<file path="src/rtl/eb_pkg.sv">
// Shared types and width helpers for the elastic-buffer FIFO.
// Occupancy classification plus pointer/level sizing used by eb_fifo.
package eb_pkg;

    typedef enum logic [1:0] {
        EMPTY,
        PARTIAL,
        FULL
    } occ_state_t;

    function automatic int ptr_width(input int depth);
        return (depth <= 2) ? 1 : $clog2(depth);
    endfunction

    // One extra bit so the level can represent DEPTH itself.
    function automatic int level_width(input int depth);
        return $clog2(depth) + 1;
    endfunction

endpackage

</file>
<file path="src/rtl/eb_regfile.sv">
// WIDTH x DEPTH flop storage with one synchronous write port and one
// asynchronous read port; contents are intentionally not reset.
module eb_regfile
    import eb_pkg::*;
#(
    parameter int WIDTH = 8,
    parameter int DEPTH = 4
) (
    input  logic                        clk,
    input  logic                        we,
    input  logic [ptr_width(DEPTH)-1:0] waddr,
    input  logic [WIDTH-1:0]            wdata,
    input  logic [ptr_width(DEPTH)-1:0] raddr,
    output logic [WIDTH-1:0]            rdata
);

    logic [WIDTH-1:0] mem [DEPTH];

    always_ff @(posedge clk) begin
        if (we) begin
            mem[waddr] <= wdata;
        end
    end

    assign rdata = mem[raddr];

endmodule

</file>
<file path="src/rtl/eb_fifo.sv">
// Elastic-buffer FIFO: registered-only ready/valid handshakes, occupancy
// tracked as a level counter with an EMPTY/PARTIAL/FULL classification.
module eb_fifo
    import eb_pkg::*;
#(
    parameter int WIDTH     = 8,
    parameter int DEPTH     = 4,
    parameter int AF_THRESH = DEPTH - 1
) (
    input  logic                   clk,
    input  logic                   reset_n,
    input  logic [WIDTH-1:0]       t0_data,
    input  logic                   t0_valid,
    output logic                   t0_ready,
    output logic [WIDTH-1:0]       i0_data,
    output logic                   i0_valid,
    input  logic                   i0_ready,
    input  logic                   flush,
    output logic [$clog2(DEPTH):0] level,
    output logic                   almost_full
);

    localparam int PTR_W = ptr_width(DEPTH);
    localparam int LVL_W = level_width(DEPTH);

    generate
        if (DEPTH < 2 || DEPTH > 256 || (DEPTH & (DEPTH - 1)) != 0) begin : g_bad_depth
            $error("eb_fifo: DEPTH must be a power of two in 2..256");
        end
        if (AF_THRESH < 1 || AF_THRESH > DEPTH) begin : g_bad_thresh
            $error("eb_fifo: AF_THRESH must be in 1..DEPTH");
        end
    endgenerate

    occ_state_t       state_q, state_d;
    logic [PTR_W-1:0] wr_ptr_q, wr_ptr_d;
    logic [PTR_W-1:0] rd_ptr_q, rd_ptr_d;
    logic [LVL_W-1:0] level_q, level_d;
    logic             push;
    logic             pop;

    // Handshake outputs come straight from the state register so neither
    // side ever sees a combinational path from the other.
    assign t0_ready    = (state_q != FULL);
    assign i0_valid    = (state_q != EMPTY);
    assign level       = level_q;
    assign almost_full = (level_q >= LVL_W'(AF_THRESH));

    assign push = t0_valid && t0_ready && !flush;
    assign pop  = i0_valid && i0_ready && !flush;

    always_comb begin
        state_d  = state_q;
        wr_ptr_d = wr_ptr_q;
        rd_ptr_d = rd_ptr_q;
        level_d  = level_q;
        if (flush) begin
            wr_ptr_d = '0;
            rd_ptr_d = '0;
            level_d  = '0;
        end else begin
            if (push) begin
                wr_ptr_d = wr_ptr_q + PTR_W'(1);
            end
            if (pop) begin
                rd_ptr_d = rd_ptr_q + PTR_W'(1);
            end
            case ({push, pop})
                2'b10:   level_d = level_q + LVL_W'(1);
                2'b01:   level_d = level_q - LVL_W'(1);
                default: level_d = level_q;
            endcase
        end
        if (level_d == '0) begin
            state_d = EMPTY;
        end else if (level_d == LVL_W'(DEPTH)) begin
            state_d = FULL;
        end else begin
            state_d = PARTIAL;
        end
    end

    always_ff @(posedge clk or negedge reset_n) begin
        if (!reset_n) begin
            state_q  <= EMPTY;
            wr_ptr_q <= '0;
            rd_ptr_q <= '0;
            level_q  <= '0;
        end else begin
            state_q  <= state_d;
            wr_ptr_q <= wr_ptr_d;
            rd_ptr_q <= rd_ptr_d;
            level_q  <= level_d;
        end
    end

    eb_regfile #(
        .WIDTH (WIDTH),
        .DEPTH (DEPTH)
    ) u_regfile (
        .clk   (clk),
        .we    (push),
        .waddr (wr_ptr_q),
        .wdata (t0_data),
        .raddr (rd_ptr_q),
        .rdata (i0_data)
    );

endmodule

</file>
<file path="config.mk">
export PLATFORM = ihp-sg13g2
export DESIGN_NAME = eb_fifo
export DESIGN_NICKNAME = d
export VERILOG_FILES = /design/src/rtl/eb_pkg.sv /design/src/rtl/eb_regfile.sv /design/src/rtl/eb_fifo.sv
export SDC_FILE = /design/constraint.sdc
export NUM_CORES = 1
export LEC_CHECK = 0
export CAP_MARGIN = 20
export CELL_PAD_IN_SITES_DETAIL_PLACEMENT = 0
export CELL_PAD_IN_SITES_GLOBAL_PLACEMENT = 1
export CORE_AREA = 24 24 107 110
export DETAILED_ROUTE_END_ITERATION = 10
export DIE_AREA = 0 0 131 134
export DONT_BUFFER_PORTS = 1
export PLACE_DENSITY_LB_ADDON = 0.1
export SYNTH_ARGS = -nofsm -noshare
export SYNTH_HDL_FRONTEND = slang
export SYNTH_SLANG_ARGS = --single-unit
export TNS_END_PERCENT = 50
</file>
<file path="constraint.sdc">
create_clock -name clk -period 1.3 [get_ports clk]
set_input_delay 0.195 -clock clk [delete_from_list [all_inputs] [get_ports clk]]
set_output_delay 0.195 -clock clk [all_outputs]
set_load 0.02 [all_outputs]
</file>
* Yosys cells after proc, flatten, opt, wreduce, memory -nomap -nowiden
Memory sizes are Yosys's and may differ from the RTL's.
Cells that the tools add are included.
** Word-level totals
- Memory bits (writable) :: 32
- Input bits :: 13
- Memories kept :: 1
- Flip-flop bits (word level) :: 9
- Logic and storage cells :: 33
- Output and inout bits :: 14
** Memories
- u_regfile.mem :: depth 4, bits a word 8, read ports 1, clocked after memory_dff 0, write ports 1, line eb_regfile.sv:17 : logic [WIDTH-1:0] mem [DEPTH];
** Cells by class
- Add/sub/neg operators :: 4
- Equal/unequal tests :: 4
- Reduce and logical (&&, ||, !) cells :: 9
- Magnitude comparators :: 1
- Muxes and demuxes :: 10
** Operators by type and width (count)
- 2-to-1 mux 2 bit :: 6
- one-hot mux 3 bit (2 select lines) :: 1
- nonzero test 2 bit :: 3
- adder 2 x 1 -> 2 bit (second input constant) :: 2
- logical AND 1 bit :: 4
- adder 3 x 1 -> 3 bit (second input constant) :: 1
- == test 3 bit (second input constant) :: 1
- >= comparator 3 x 2 -> 1 bit (second input constant) :: 1
- zero test 3 bit :: 1
- 2-to-1 mux 3 bit :: 1
- subtractor 3 x 1 -> 3 bit (second input constant) :: 1
- == test 2 x 1 -> 1 bit (second input constant) :: 1
- == test 2 bit (second input constant) :: 1
- 2-to-1 mux 1 bit :: 2
- inequality test 2 bit (second input constant) :: 1
- zero test 1 bit :: 1

* Logic depth before layout (Yosys ltp)
Gate-level depths: netlist (run 1).
- Depth after elaboration :: 9
- Mapped depth :: 5

* Cells and area by module
From an unflattened synthesis (run 1), not the netlist that was laid out.
** Unflattened totals
- Cells, all modules :: 153
- Area total of the unflattened synthesis :: 3657.8 sq um
** By module, submodules not included
- eb_regfile :: instances 1, cells each 83, area each 2561.9 sq um, sequential area each 1567.6 sq um
- eb_fifo :: instances 1, cells each 70, area each 1095.9 sq um, sequential area each 440.9 sq um

* Worst setup path after synthesis (run 1)
No wires, ideal clock.
- Path kind :: register to register
- Start :: register state_q[0]
- End :: memory u_regfile.mem[2][0]
- Setup slack :: 0.179 ns
- Data required time :: 1.178 ns
- Buffers on the path :: 0
- Arrival :: 0.999 ns
- Clock period less this slack :: 1.121 ns
- Library setup time :: 0.122 ns
- Cell stages (with the launch flop) :: 5
- Path through :: dfrbpq_1 > nand2b_2 > nand2_2 > nor4_2 > mux2_1
** On the way
- Word-level cells in the longest chain between the ends :: 5
** RTL lines
- start, declared :: line eb_fifo.sv:35 : occ_state_t state_q, state_d;
- start signal, assigned :: line eb_fifo.sv:90 : state_q <= state_d;
- inequality test 2 bit :: line eb_fifo.sv:44 : assign t0_ready = (state_q != FULL);
- named net t0_ready :: line eb_fifo.sv:14 : output logic t0_ready,
- logical AND 1 bit (2 in series) :: line eb_fifo.sv:49 : assign push = t0_valid && t0_ready && !flush;
- 2-to-1 mux 1 bit :: line eb_regfile.sv:20 : if (we) begin
- 2-to-1 mux 1 bit (not written as such) :: line eb_regfile.sv:21 : mem[waddr] <= wdata;
- end, declared :: line eb_regfile.sv:17
The timed path passes the listed nets, and every way through them passes these cells.

* Final worst setup path (run 1)
- Start :: register rd_ptr_q[0]
- End :: output i0_data[6]
** On the way
- Word-level cells in the longest chain between the ends :: 1
** RTL lines
- start, declared :: line eb_fifo.sv:37 : logic [PTR_W-1:0] rd_ptr_q, rd_ptr_d;
- start signal, assigned :: line eb_fifo.sv:92 : rd_ptr_q <= rd_ptr_d;
- memory read (4 x 8 bit)
- end, declared :: line eb_fifo.sv:15 : output logic [WIDTH-1:0] i0_data,
No other way between the ends.

==> results of run 1 <==
-- cells in the mapped netlist (all sizes together) (2+ instances only) --
cell type / n / share of area
mux2: 33 / 0.17
nand4: 6 / 0.019
o21ai: 3 / 0.0078
inv: 6 / 0.0094
dfrbpq: 41 / 0.58
a21oi: 4 / 0.010
or2: 4 / 0.011
nor2b: 2 / 0.0052
xnor2: 3 / 0.013
nand2: 2 / 0.0052
buf: 4 / 0.012
mux4: 8 / 0.088
nor2: 7 / 0.016
nand3: 3 / 0.0078
and3: 2 / 0.0073
nand2b: 3 / 0.0094
nor4: 2 / 0.013
-- power groups by stage --
stage / sequential (W) / clock [W] / combinational, W
after floorplan: 0.00229 / 0 / 0.000427
after global placement: 0.00234 / 0 / 0.000474
after detailed placement: 0.00235 / 0 / 0.000480
after CTS: 0.00233 / 0.000579 / 0.000486
after global routing: 0.00235 / 0.000633 / 0.000527
final: 0.00232 / 0.000558 / 0.000480
-- sequential cells by signal (all words and copies together) (netlist names) --
register       flops
u_regfile.mem     32
rd_ptr_q           2
level              3
state_q            2
wr_ptr_q           2
-- stage by stage --
step | hold slack (ns) | setup slack, ns
final | 0.02223 | 0.07667
after global routing | 0.002153 | 0.003826
after CTS | 0.01647 | 0.05076
after global placement | 0.2579 | 0.1411
after floorplan | 0.2920 | 0.1794
after detailed placement | 0.2601 | 0.1198
-- kinds of logic after synthesis --
kind of cell / Yosys count
AO/OA/AOI/OAI: 8
buffers and inverters: 10
flip-flops: 41
XOR/XNOR: 4
AND/OR/NAND/NOR: 33
multiplexers: 41
other: 1
-- path summary, 6_finish.rpt --
check / to / slack, ns / from
min reg2reg: u_regfile.mem[3][0]$_DFFE_PP_ / 0.32 / u_regfile.mem[3][0]$_DFFE_PP_
max in group asynchronous: level[2]$_DFF_PN0_ / 1.21 / reset_n
min in group asynchronous: rd_ptr_q[0]$_DFFE_PN0P_ / 0.06 / reset_n
min: state_q[1]$_DFF_PN0_ / 0.02 / flush
max: i0_data[6] / 0.08 / rd_ptr_q[0]$_DFFE_PN0P_
max reg2reg: u_regfile.mem[2][6]$_DFFE_PP_ / 0.10 / state_q[0]$_DFF_PN0_
-- metal layers --
| metal | wire length (um) | up-vias | track usage |
|---|---|---|---|
| Metal1 | - | 614 | - |
| Metal4 | 55 | 0 | 0 |
| Metal3 | 2458 | 15 | 0.07320 |
| Metal5 | 0 | - | 0 |
| Metal2 | 2903 | 521 | 0.1109 |
-- critical path: stages, from the launching register on --
cell	delay, ns
dfrbpq_1	0.34
buf_8	0.16
mux4_1	0.30
-- repair_timing --
action,in CTS,in global routing
endpoints found under the hold margin,0,2
resized for setup,0,0
hold buffers,0,1
-- cell usage in the layout (no fill, tap or decap), types with 2 or more instances in the layout --
| master | synthesis | final |
|---|---|---|
| a21oi_1 | 4 | 4 |
| and3_1 | 2 | 2 |
| buf_1 | 1 | 6 |
| buf_4 | 1 | 9 |
| dfrbpq_1 | 41 | 41 |
| inv_1 | 6 | 13 |
| mux2_1 | 33 | 33 |
| mux4_1 | 8 | 8 |
| nand2b_1 | 2 | 2 |
| nand3_1 | 3 | 3 |
| nand4_1 | 6 | 6 |
| nor2_1 | 6 | 6 |
| nor2b_1 | 2 | 2 |
| nor4_2 | 2 | 2 |
| o21ai_1 | 3 | 3 |
| or2_1 | 3 | 3 |
| tiehi | 1 | 32 |
| xnor2_1 | 3 | 3 |
-- layout make-up --
cell class	instances	share of cell area
sequential	41	0.5144
timing repair buffer	8	0.02138
tie	32	0.05948
multi-input combinational	86	0.3532
clock buffer	9	0.03346
inverter	6	0.008364
clock inverter	7	0.009758
==> results.txt, run 1 <==
Wire per inst -> 28.66 um
Clk buf depth -> 2
CTS clk-pin slew, worst paths -> 0.05 ns
Final setup fails -> 0
Final critical-path required period -> 1.223 ns
CP required -> 1.11 ns
Synth Register Bits -> 41
Wire length of the first global-routing pass -> 8488 um
TritonRoute pass-1 iters -> 4
Main synth FF type -> dfrbpq_1
Non-Filler Instances -> 189
Switch Pwr -> 0.0006218 W
Clk pwr share -> 0.166
Via/cell ratio -> 6.085
Fmax -> 817.4 MHz
Post-synthesis xor/xnor area fraction -> 0.01675
CP Data Arrival Time -> 1.03 ns
Remaining Overflow, GRT -> 0
DIE AREA -> 17,550 sq um
Clock sink count -> 41
Final hold vios -> 0
Post-DP Area -> 3720 sq um
Netlist cell types -> 28
Fraction of synthesized area in multiplexers -> 0.2606
Cts bufs inserted -> 9
Vias in the first global route -> 1,324
CP max FO -> 5
Synthesized area -> 3467 sq um
Drt drc -> 0
Maxcap violations -> 0
Worst relative slew slack -> 0.8818
Status -> complete, no violations
Final instance area -> 3905 sq um
Crit path capture type -> output port
Total power -> 0.003358 W
Leak -> 203.7 nW
Fin crit share -> 0.9410
Seq/Total Area, Yosys -> 0.5793
Worst Path Class, Setup -> flop to output port
Largest family of logic cells by synthesized area -> multiplexers
Clock skew -> 0.004273 ns
Maximum vdd drop -> 0.002755 V
Area of the multi-input gates -> 1379 sq um
Boundary pin count -> 27
Root Buffer -> buf_4
# rows -> 22
WHS Path Cells -> 1
Slew @ Worst Pin -> 0.2965 ns
DIE WIDTH -> 131 um
Register area -> 2009 sq um
Post-synthesis average cell area -> 25.13 sq um
Logic pwr share -> 0.143
RSZ-0062 raised after global routing -> false
Fin util -> 0.5687
N_taps -> 0
Post-CTS Setup Inserts -> 0
Number of port buffers -> 0
YS warnings -> 1
Net Sw Frac -> 0.1852
Share of layout cells above drive strength 1 -> 0.08466
Worst-skew pair later-pin latency -> 0.22 ns
Core area -> 6866 sq um
Final Wtd Congestion -> 0.4967
Fillers -> 363
Flop pwr share -> 0.691
FF-to-FF path depth -> 5
Final net count -> 197
Cells after DPL -> 172
Startpoint type of the worst setup path -> flop
Min-delay worst type -> input port to flop
Post-synthesis simple-gate area fraction -> 0.09838
Final setup TNS -> 0 ns
Max-fanout violation count -> 0
Post-detailed-routing wire length -> 5417 um
Pwr per Cell Area -> 860.0 nW/um^2
Compound-Gate Fraction of Synth Area -> 0.02198
CTS H-Tree Depth -> 3
GR Util All Layers -> 0.04483
Antenna-violating nets left -> 0
Internal power -> 0.002736 W
Antenna violations before repair -> 0
Post-Syn Instances -> 138
Largest net degree at the start of global routing -> 14
Area Growth Syn to Fin -> 12.61%
Initial drt markers -> 71
Die Ht -> 134 um
HPWL Detailed -> 4055 um
TritonCTS clock tree -> built
Initial Util -> 0.5050
Vias post-DR -> 1,150
Final Max Slew Viols -> 0
Inserted Diodes -> 0
Power figures use the tool's default switching activity.
==> run 2: changes to the inputs <==
--- a/config.mk
+++ b/config.mk
@@ -9,7 +9,7 @@
 export CELL_PAD_IN_SITES_DETAIL_PLACEMENT = 0
 export CELL_PAD_IN_SITES_GLOBAL_PLACEMENT = 1
-export CORE_AREA = 24 24 107 110
+export CORE_AREA = 24 24 91 159
 export DETAILED_ROUTE_END_ITERATION = 10
-export DIE_AREA = 0 0 131 134
+export DIE_AREA = 0 0 115 183
 export DONT_BUFFER_PORTS = 1
 export PLACE_DENSITY_LB_ADDON = 0.1
==> constraint.sdc (replaced) <==
create_clock -name clk -period 1.3 [get_ports clk]
set_input_delay 0.13 -clock clk [delete_from_list [all_inputs] [get_ports clk]]
set_output_delay 0.13 -clock clk [all_outputs]
set_load 0.02 [all_outputs]
==> run 2 against run 1 <==
Clock-buffer cell count is the same. Die area up 20%. Sequential power about the same. Clock power rose by 2%. Clock skew shrank 0.00092 ns. Final area increased by 0.98%. First-iteration DRC count shrank 32%. Hold slack better by 0.0089 ns. Register-to-register slack barely moved. Via count grew 2.8%. Maximum frequency up 2.9%. Highest routed layer unchanged.
==> results.txt, run 2 (same netlist as run 1, synthesis figures left out) <==
Status -> complete, no violations
Maximum vdd drop -> 0.001930 V (-30%)
Crit path capture type -> flop
Final critical-path required period -> 1.189 ns (-0.03429 ns)
Fin crit share -> 0.9147 (-0.02637)
CP Data Arrival Time -> 1.30 ns (+0.27 ns)
Inserted Diodes -> 0 (unchanged)
Leak -> 323.5 nW (+59%)
Worst relative slew slack -> 0.8736 (-0.008165)
Worst-skew pair later-pin latency -> 0.22 ns (about the same)
DR WL Metal3 -> 2469 um (+0.45%)
Wire per inst -> 32.18 um (+12%)
Initial Util -> 0.3928 (-0.1122)
Antenna violations before repair -> 0 (unchanged)
Number of port buffers -> 0 (unchanged)
Initial drt markers -> 48 (-32%)
DIE AREA -> 21,050 sq um (+20%)
Final setup TNS -> 0 ns (unchanged)
Post-detailed-routing wire length -> 6179 um (+14%)
Die Ht -> 183 um (+37%)
Net Sw Frac -> 0.1914 (+0.006253)
CP required -> 1.41 ns (+0.30 ns)
Setup ws final -> 0.1110 ns (+0.03429 ns)
Hold_sp -> t0_data[5]
Wire length of the first global-routing pass -> 9345 um (+10%)
Logic pwr share -> 0.150 (+0.007)
Boundary pin count -> 27 (unchanged)
CTS resizes -> 0 (unchanged)
Fmax -> 841.0 MHz (+2.9%)
Final setup fails -> 0 (unchanged)
Vias in the first global route -> 1,261 (-4.8%)
TritonRoute pass-1 iters -> 4 (unchanged)
Largest Register -> u_regfile.mem
Flop pwr share -> 0.682 (-0.009)
Post-CTS Setup Inserts -> 0 (unchanged)
Cts bufs inserted -> 9 (unchanged)
Clock skew -> 0.003355 ns (-0.0009184 ns)
RSZ-0062 raised after global routing -> false
Clk buf depth -> 2 (unchanged)
Clock sink count -> 41 (unchanged)
Final Max Slew Viols -> 0 (unchanged)
HPWL Detailed -> 4636 um (+14%)
Min-delay worst type -> input port to flop
Final hold vios -> 0 (unchanged)
Internal power -> 0.002736 W (about the same)
Startpoint type of the worst setup path -> flop
# rows -> 35 (+59%)
Pwr per Cell Area -> 858.4 nW/um^2 (-0.19%)
Final Wtd Congestion -> 0.4745 (-4.5%)
Clk pwr share -> 0.168 (+0.002)
Max-fanout violation count -> 0 (unchanged)
Area Growth Syn to Fin -> 13.71%
Root Buffer -> buf_4
Largest net degree at the start of global routing -> 10 (-4)
Core area -> 8827 sq um (+29%)
Maxcap violations -> 0 (unchanged)
Switch Pwr -> 0.0006479 W (+4.2%)
Via/cell ratio -> 6.156 (+1.2%)
Slew @ Worst Pin -> 0.3170 ns (+0.02047 ns)
Final net count -> 200 (+1.5%)
Crit Reg-Reg Startpoint -> state_q[0]$_DFF_PN0_
Share of layout cells above drive strength 1 -> 0.1042 (+0.01951)
Dpl ws -> 0.09274 ns (-0.02702 ns)
Critical path origin -> state_q[0]$_DFF_PN0_
CTS H-Tree Depth -> 3 (unchanged)
Max FFs per register -> 32 (unchanged)
Hold buffers post-CTS -> 2 (+2)
GR Util All Layers -> 0.04389 (-0.0009490)
Fillers -> 517 (+42%)
Drt drc -> 0 (unchanged)
N_taps -> 0 (unchanged)
Vias post-DR -> 1,182 (+2.8%)
Max layer used -> Metal4
CP max FO -> 8 (+3)
Commonest cells after routing, fill and taps aside -> dfrbpq_1 (41), mux2_1 (33), tiehi (32), inv_1 (13), buf_4 (10)
TritonCTS clock tree -> built
CTS clk-pin slew, worst paths -> 0.04 ns (about the same)
Remaining Overflow, GRT -> 0 (unchanged)
DR WL Metal4 -> 109 um (+98%)
Commonest non-fill, non-tap cell in the layout -> dfrbpq_1
DRT Metal2 WL -> 3600 um (+24%)
DIE WIDTH -> 115 um (-12%)
Antenna-violating nets left -> 0 (unchanged)
Worst Path Class, Setup -> flop to flop
-- run 2: layout make-up --
cell class / count / area (sq um) / share of cell area
clock inverters: 7 / 38.10 / 0.009664
tie cells: 32 / 232.2 / 0.05890
multi-input cells: 86 / 1379 / 0.3497
flip-flops and latches: 41 / 2009 / 0.5094
clock buffers: 9 / 130.6 / 0.03313
inverters: 6 / 32.66 / 0.008283
repair buffers: 11 / 121.6 / 0.03083
-- run 2: final timing paths --
check | end | slack, ns | cells past startpoint
min in group asynchronous | state_q[1]$_DFF_PN0_ | 0.41 | 1
min | u_regfile.mem[0][5]$_DFFE_PP_ | 0.03 | 1
min reg2reg | u_regfile.mem[1][2]$_DFFE_PP_ | 0.32 | 1
max in group asynchronous | wr_ptr_q[1]$_DFFE_PN0P_ | 0.57 | 2
max | u_regfile.mem[1][4]$_DFFE_PP_ | 0.11 | 4
max reg2reg | u_regfile.mem[1][4]$_DFFE_PP_ | 0.11 | 4
-- run 2: through the flow --
stage	hold slack, ns	area [sq um]	util	total power [W]	instances
after floorplan	0.2270	3692	-	0.002713	169
after global placement	0.1927	3718	0.4212	0.002816	172
after detailed placement	0.1939	3718	0.4212	0.002844	172
after CTS	0.01501	3919	0.4440	0.003428	190
after global routing	0.004407	3943	0.4467	0.003538	192
final	0.03116	3943	0.4467	0.003385	192
-- run 2: metal layers --
layer | up-vias | GRT usage
Metal1 | 614 | -
Metal2 | 549 | 0.1185
Metal3 | 19 | 0.06248
Metal4 | 0 | 0
Metal5 | - | 0
-- run 2: worst max-delay path: stages, from the launching register on --
cell and delay, ns:
dfrbpq_1 0.23, nand2b_2 0.18, nand3_1 0.14, nor2_2 0.29
mux2_1 0.23
-- run 2: power groups by stage --
stage               clock network, W  registers, W  logic [W]
finish                      0.000568       0.00231   0.000507
global route                0.000637       0.00234   0.000562
CTS                         0.000593       0.00232   0.000519
detailed placement                 0       0.00234   0.000505
global placement                   0       0.00233   0.000490
floorplan                          0       0.00229   0.000427
==> run 3: changes to the inputs <==
- RECOVER_POWER: default -> 100
==> run 3 against run 2 <==
Sequential share of layout area increased by 0.43 points. Via count decreased by 2.1%. Final area decreased by 0.83%. Power decreased by 0.16%. Cell count unchanged. Routed wire length decreased by 0.13%. Die area unchanged. Non-clock buffer count unchanged. Clock-buffer cell count unchanged. Critical path type unchanged. Sequential cell count unchanged.
==> results.txt, run 3 (same netlist as run 1, synthesis figures left out) <==
Clock sink count -> 41 (unchanged)
Maximum vdd drop -> 0.001920 V (-0.50%)
Vias in the first global route -> 1,261 (unchanged)
TritonRoute pass-1 iters -> 4 (unchanged)
CTS clk-pin slew, worst paths -> 0.04 ns (about the same)
Fmax -> 838.0 MHz (-0.36%)
Largest Register -> u_regfile.mem
Max-fanout violation count -> 0 (unchanged)
Status -> complete, no violations
Setup ws final -> 0.1066 ns (-0.004315 ns)
CP required -> 1.41 ns (about the same)
RSZ-0062 raised after global routing -> false
Root Buffer -> buf_4
Commonest cells after routing, fill and taps aside -> dfrbpq_1 (41), mux2_1 (33), tiehi (32), inv_1 (13), buf_4 (9)
Max FFs per register -> 32 (unchanged)
Post-detailed-routing wire length -> 6171 um (-0.13%)
Drt drc -> 0 (unchanged)
Clk buf depth -> 2 (unchanged)
Worst-skew pair later-pin latency -> 0.23 ns (about the same)
Inserted Diodes -> 0 (unchanged)
Die Ht -> 183 um (unchanged)
Initial drt markers -> 44 (-8.3%)
Fin crit share -> 0.9180 (+0.003319)
Dpl ws -> 0.09274 ns (unchanged)
Final Wtd Congestion -> 0.4745 (unchanged)
Final instance area -> 3910 sq um (-0.83%)
Hold buffers post-CTS -> 2 (unchanged)
Min-delay worst type -> input port to flop
CTS resizes -> 0 (unchanged)
Boundary pin count -> 27 (unchanged)
Crit path capture type -> flop
Non-Filler Instances -> 192 (unchanged)
Leak -> 323.8 nW (about the same)
DIE WIDTH -> 115 um (unchanged)
Final critical-path required period -> 1.193 ns (+0.004315 ns)
Remaining Overflow, GRT -> 0 (unchanged)
Startpoint type of the worst setup path -> flop
Antenna violations before repair -> 0 (unchanged)
Core area -> 8827 sq um (unchanged)
N_taps -> 0 (unchanged)
Fin util -> 0.4430 (-0.003700)
Worst Path Class, Setup -> flop to flop
DIE AREA -> 21,050 sq um (unchanged)
Final setup fails -> 0 (unchanged)
Area Growth Syn to Fin -> 12.77%
CP Data Arrival Time -> 1.30 ns (about the same)
Final net count -> 200 (unchanged)
Clock skew -> 0.003831 ns (+0.0004764 ns)
Commonest non-fill, non-tap cell in the layout -> dfrbpq_1
Share of layout cells above drive strength 1 -> 0.08333 (-0.02083)
Vias post-DR -> 1,157 (-2.1%)
Pwr per Cell Area -> 864.2 nW/um^2 (+0.68%)
Post-DP Area -> 3718 sq um (unchanged)
Slew @ Worst Pin -> 0.3188 ns (+0.001859 ns)
Cts bufs inserted -> 9 (unchanged)
Largest net degree at the start of global routing -> 10 (unchanged)
# rows -> 35 (unchanged)
Worst relative slew slack -> 0.8729 (about the same)
TritonCTS clock tree -> built
Final setup TNS -> 0 ns (unchanged)
Final hold vios -> 0 (unchanged)
Maxcap violations -> 0 (unchanged)
CTS H-Tree Depth -> 3 (unchanged)
GR Util All Layers -> 0.04389 (unchanged)
Via/cell ratio -> 6.026 (-2.1%)
HPWL Detailed -> 4636 um (unchanged)
Final Max Slew Viols -> 0 (unchanged)
Initial Util -> 0.3928 (unchanged)
Cells after DPL -> 172 (unchanged)
Post-CTS Setup Inserts -> 0 (unchanged)
Antenna-violating nets left -> 0 (unchanged)
Fillers -> 525 (+1.5%)
CP max FO -> 8 (unchanged)
Wire length of the first global-routing pass -> 9345 um (unchanged)
Wire per inst -> 32.14 um (-0.13%)
Number of port buffers -> 0 (unchanged)
run 3: path summary, 6_finish.rpt:
kind / slack, ns / cells past startpoint / startpoint / end
worst max-delay path: 0.11 / 5 / state_q[0]$_DFF_PN0_ / u_regfile.mem[0][0]$_DFFE_PP_
worst min-delay path: 0.03 / 1 / t0_data[5] / u_regfile.mem[0][5]$_DFFE_PP_
worst max register to register: 0.11 / 5 / state_q[0]$_DFF_PN0_ / u_regfile.mem[0][0]$_DFFE_PP_
worst min register to register: 0.32 / 1 / u_regfile.mem[1][2]$_DFFE_PP_ / u_regfile.mem[1][2]$_DFFE_PP_
max in group asynchronous: 0.59 / 2 / reset_n / wr_ptr_q[1]$_DFFE_PN0P_
min in group asynchronous: 0.40 / 1 / reset_n / state_q[1]$_DFF_PN0_
run 3: worst max-delay path, stage by stage (launching register included):
cell	delay, ns
dfrbpq_1	0.23
nand2b_2	0.18
nand2_1	0.13
nor4_1	0.13
buf_2	0.21
mux2_1	0.20
run 3: stage by stage:
stage | total power, W | hold slack [ns]
CTS | 0.003428 | 0.01501
finish | 0.003379 | 0.03120
global route | 0.003534 | 0.004407
floorplan | 0.002713 | 0.2270
detailed placement | 0.002844 | 0.1939
global placement | 0.002816 | 0.1927
run 3: metal layers:
| metal | track usage | up-vias | wire, um | part of all wire |
|---|---|---|---|---|
| Metal5 | 0 | - | 0 | 0 |
| Metal1 | - | 613 | - | - |
| Metal2 | 0.1185 | 531 | 3576 | 0.58 |
| Metal4 | 0 | 0 | 141 | 0.023 |
| Metal3 | 0.06248 | 13 | 2452 | 0.40 |
run 3: where the power goes:
group,total (W),switching [W],internal [W]
clock network,0.000568,0.000297,0.000271
registers,0.00231,0.000133,0.00218
logic,0.000503,0.000215,0.000288
total,0.00338,0.000645,0.00273
run 3: cell type report:
cell class / count / area [sq um] / area share
multi-input cells: 86 / 1352 / 0.3457
repair buffers: 11 / 116.1 / 0.02970
clock inverters: 7 / 38.10 / 0.009745
tie cells: 32 / 232.2 / 0.05940
clock buffers: 9 / 130.6 / 0.03341
flip-flops and latches: 41 / 2009 / 0.5137
inverters: 6 / 32.66 / 0.008353
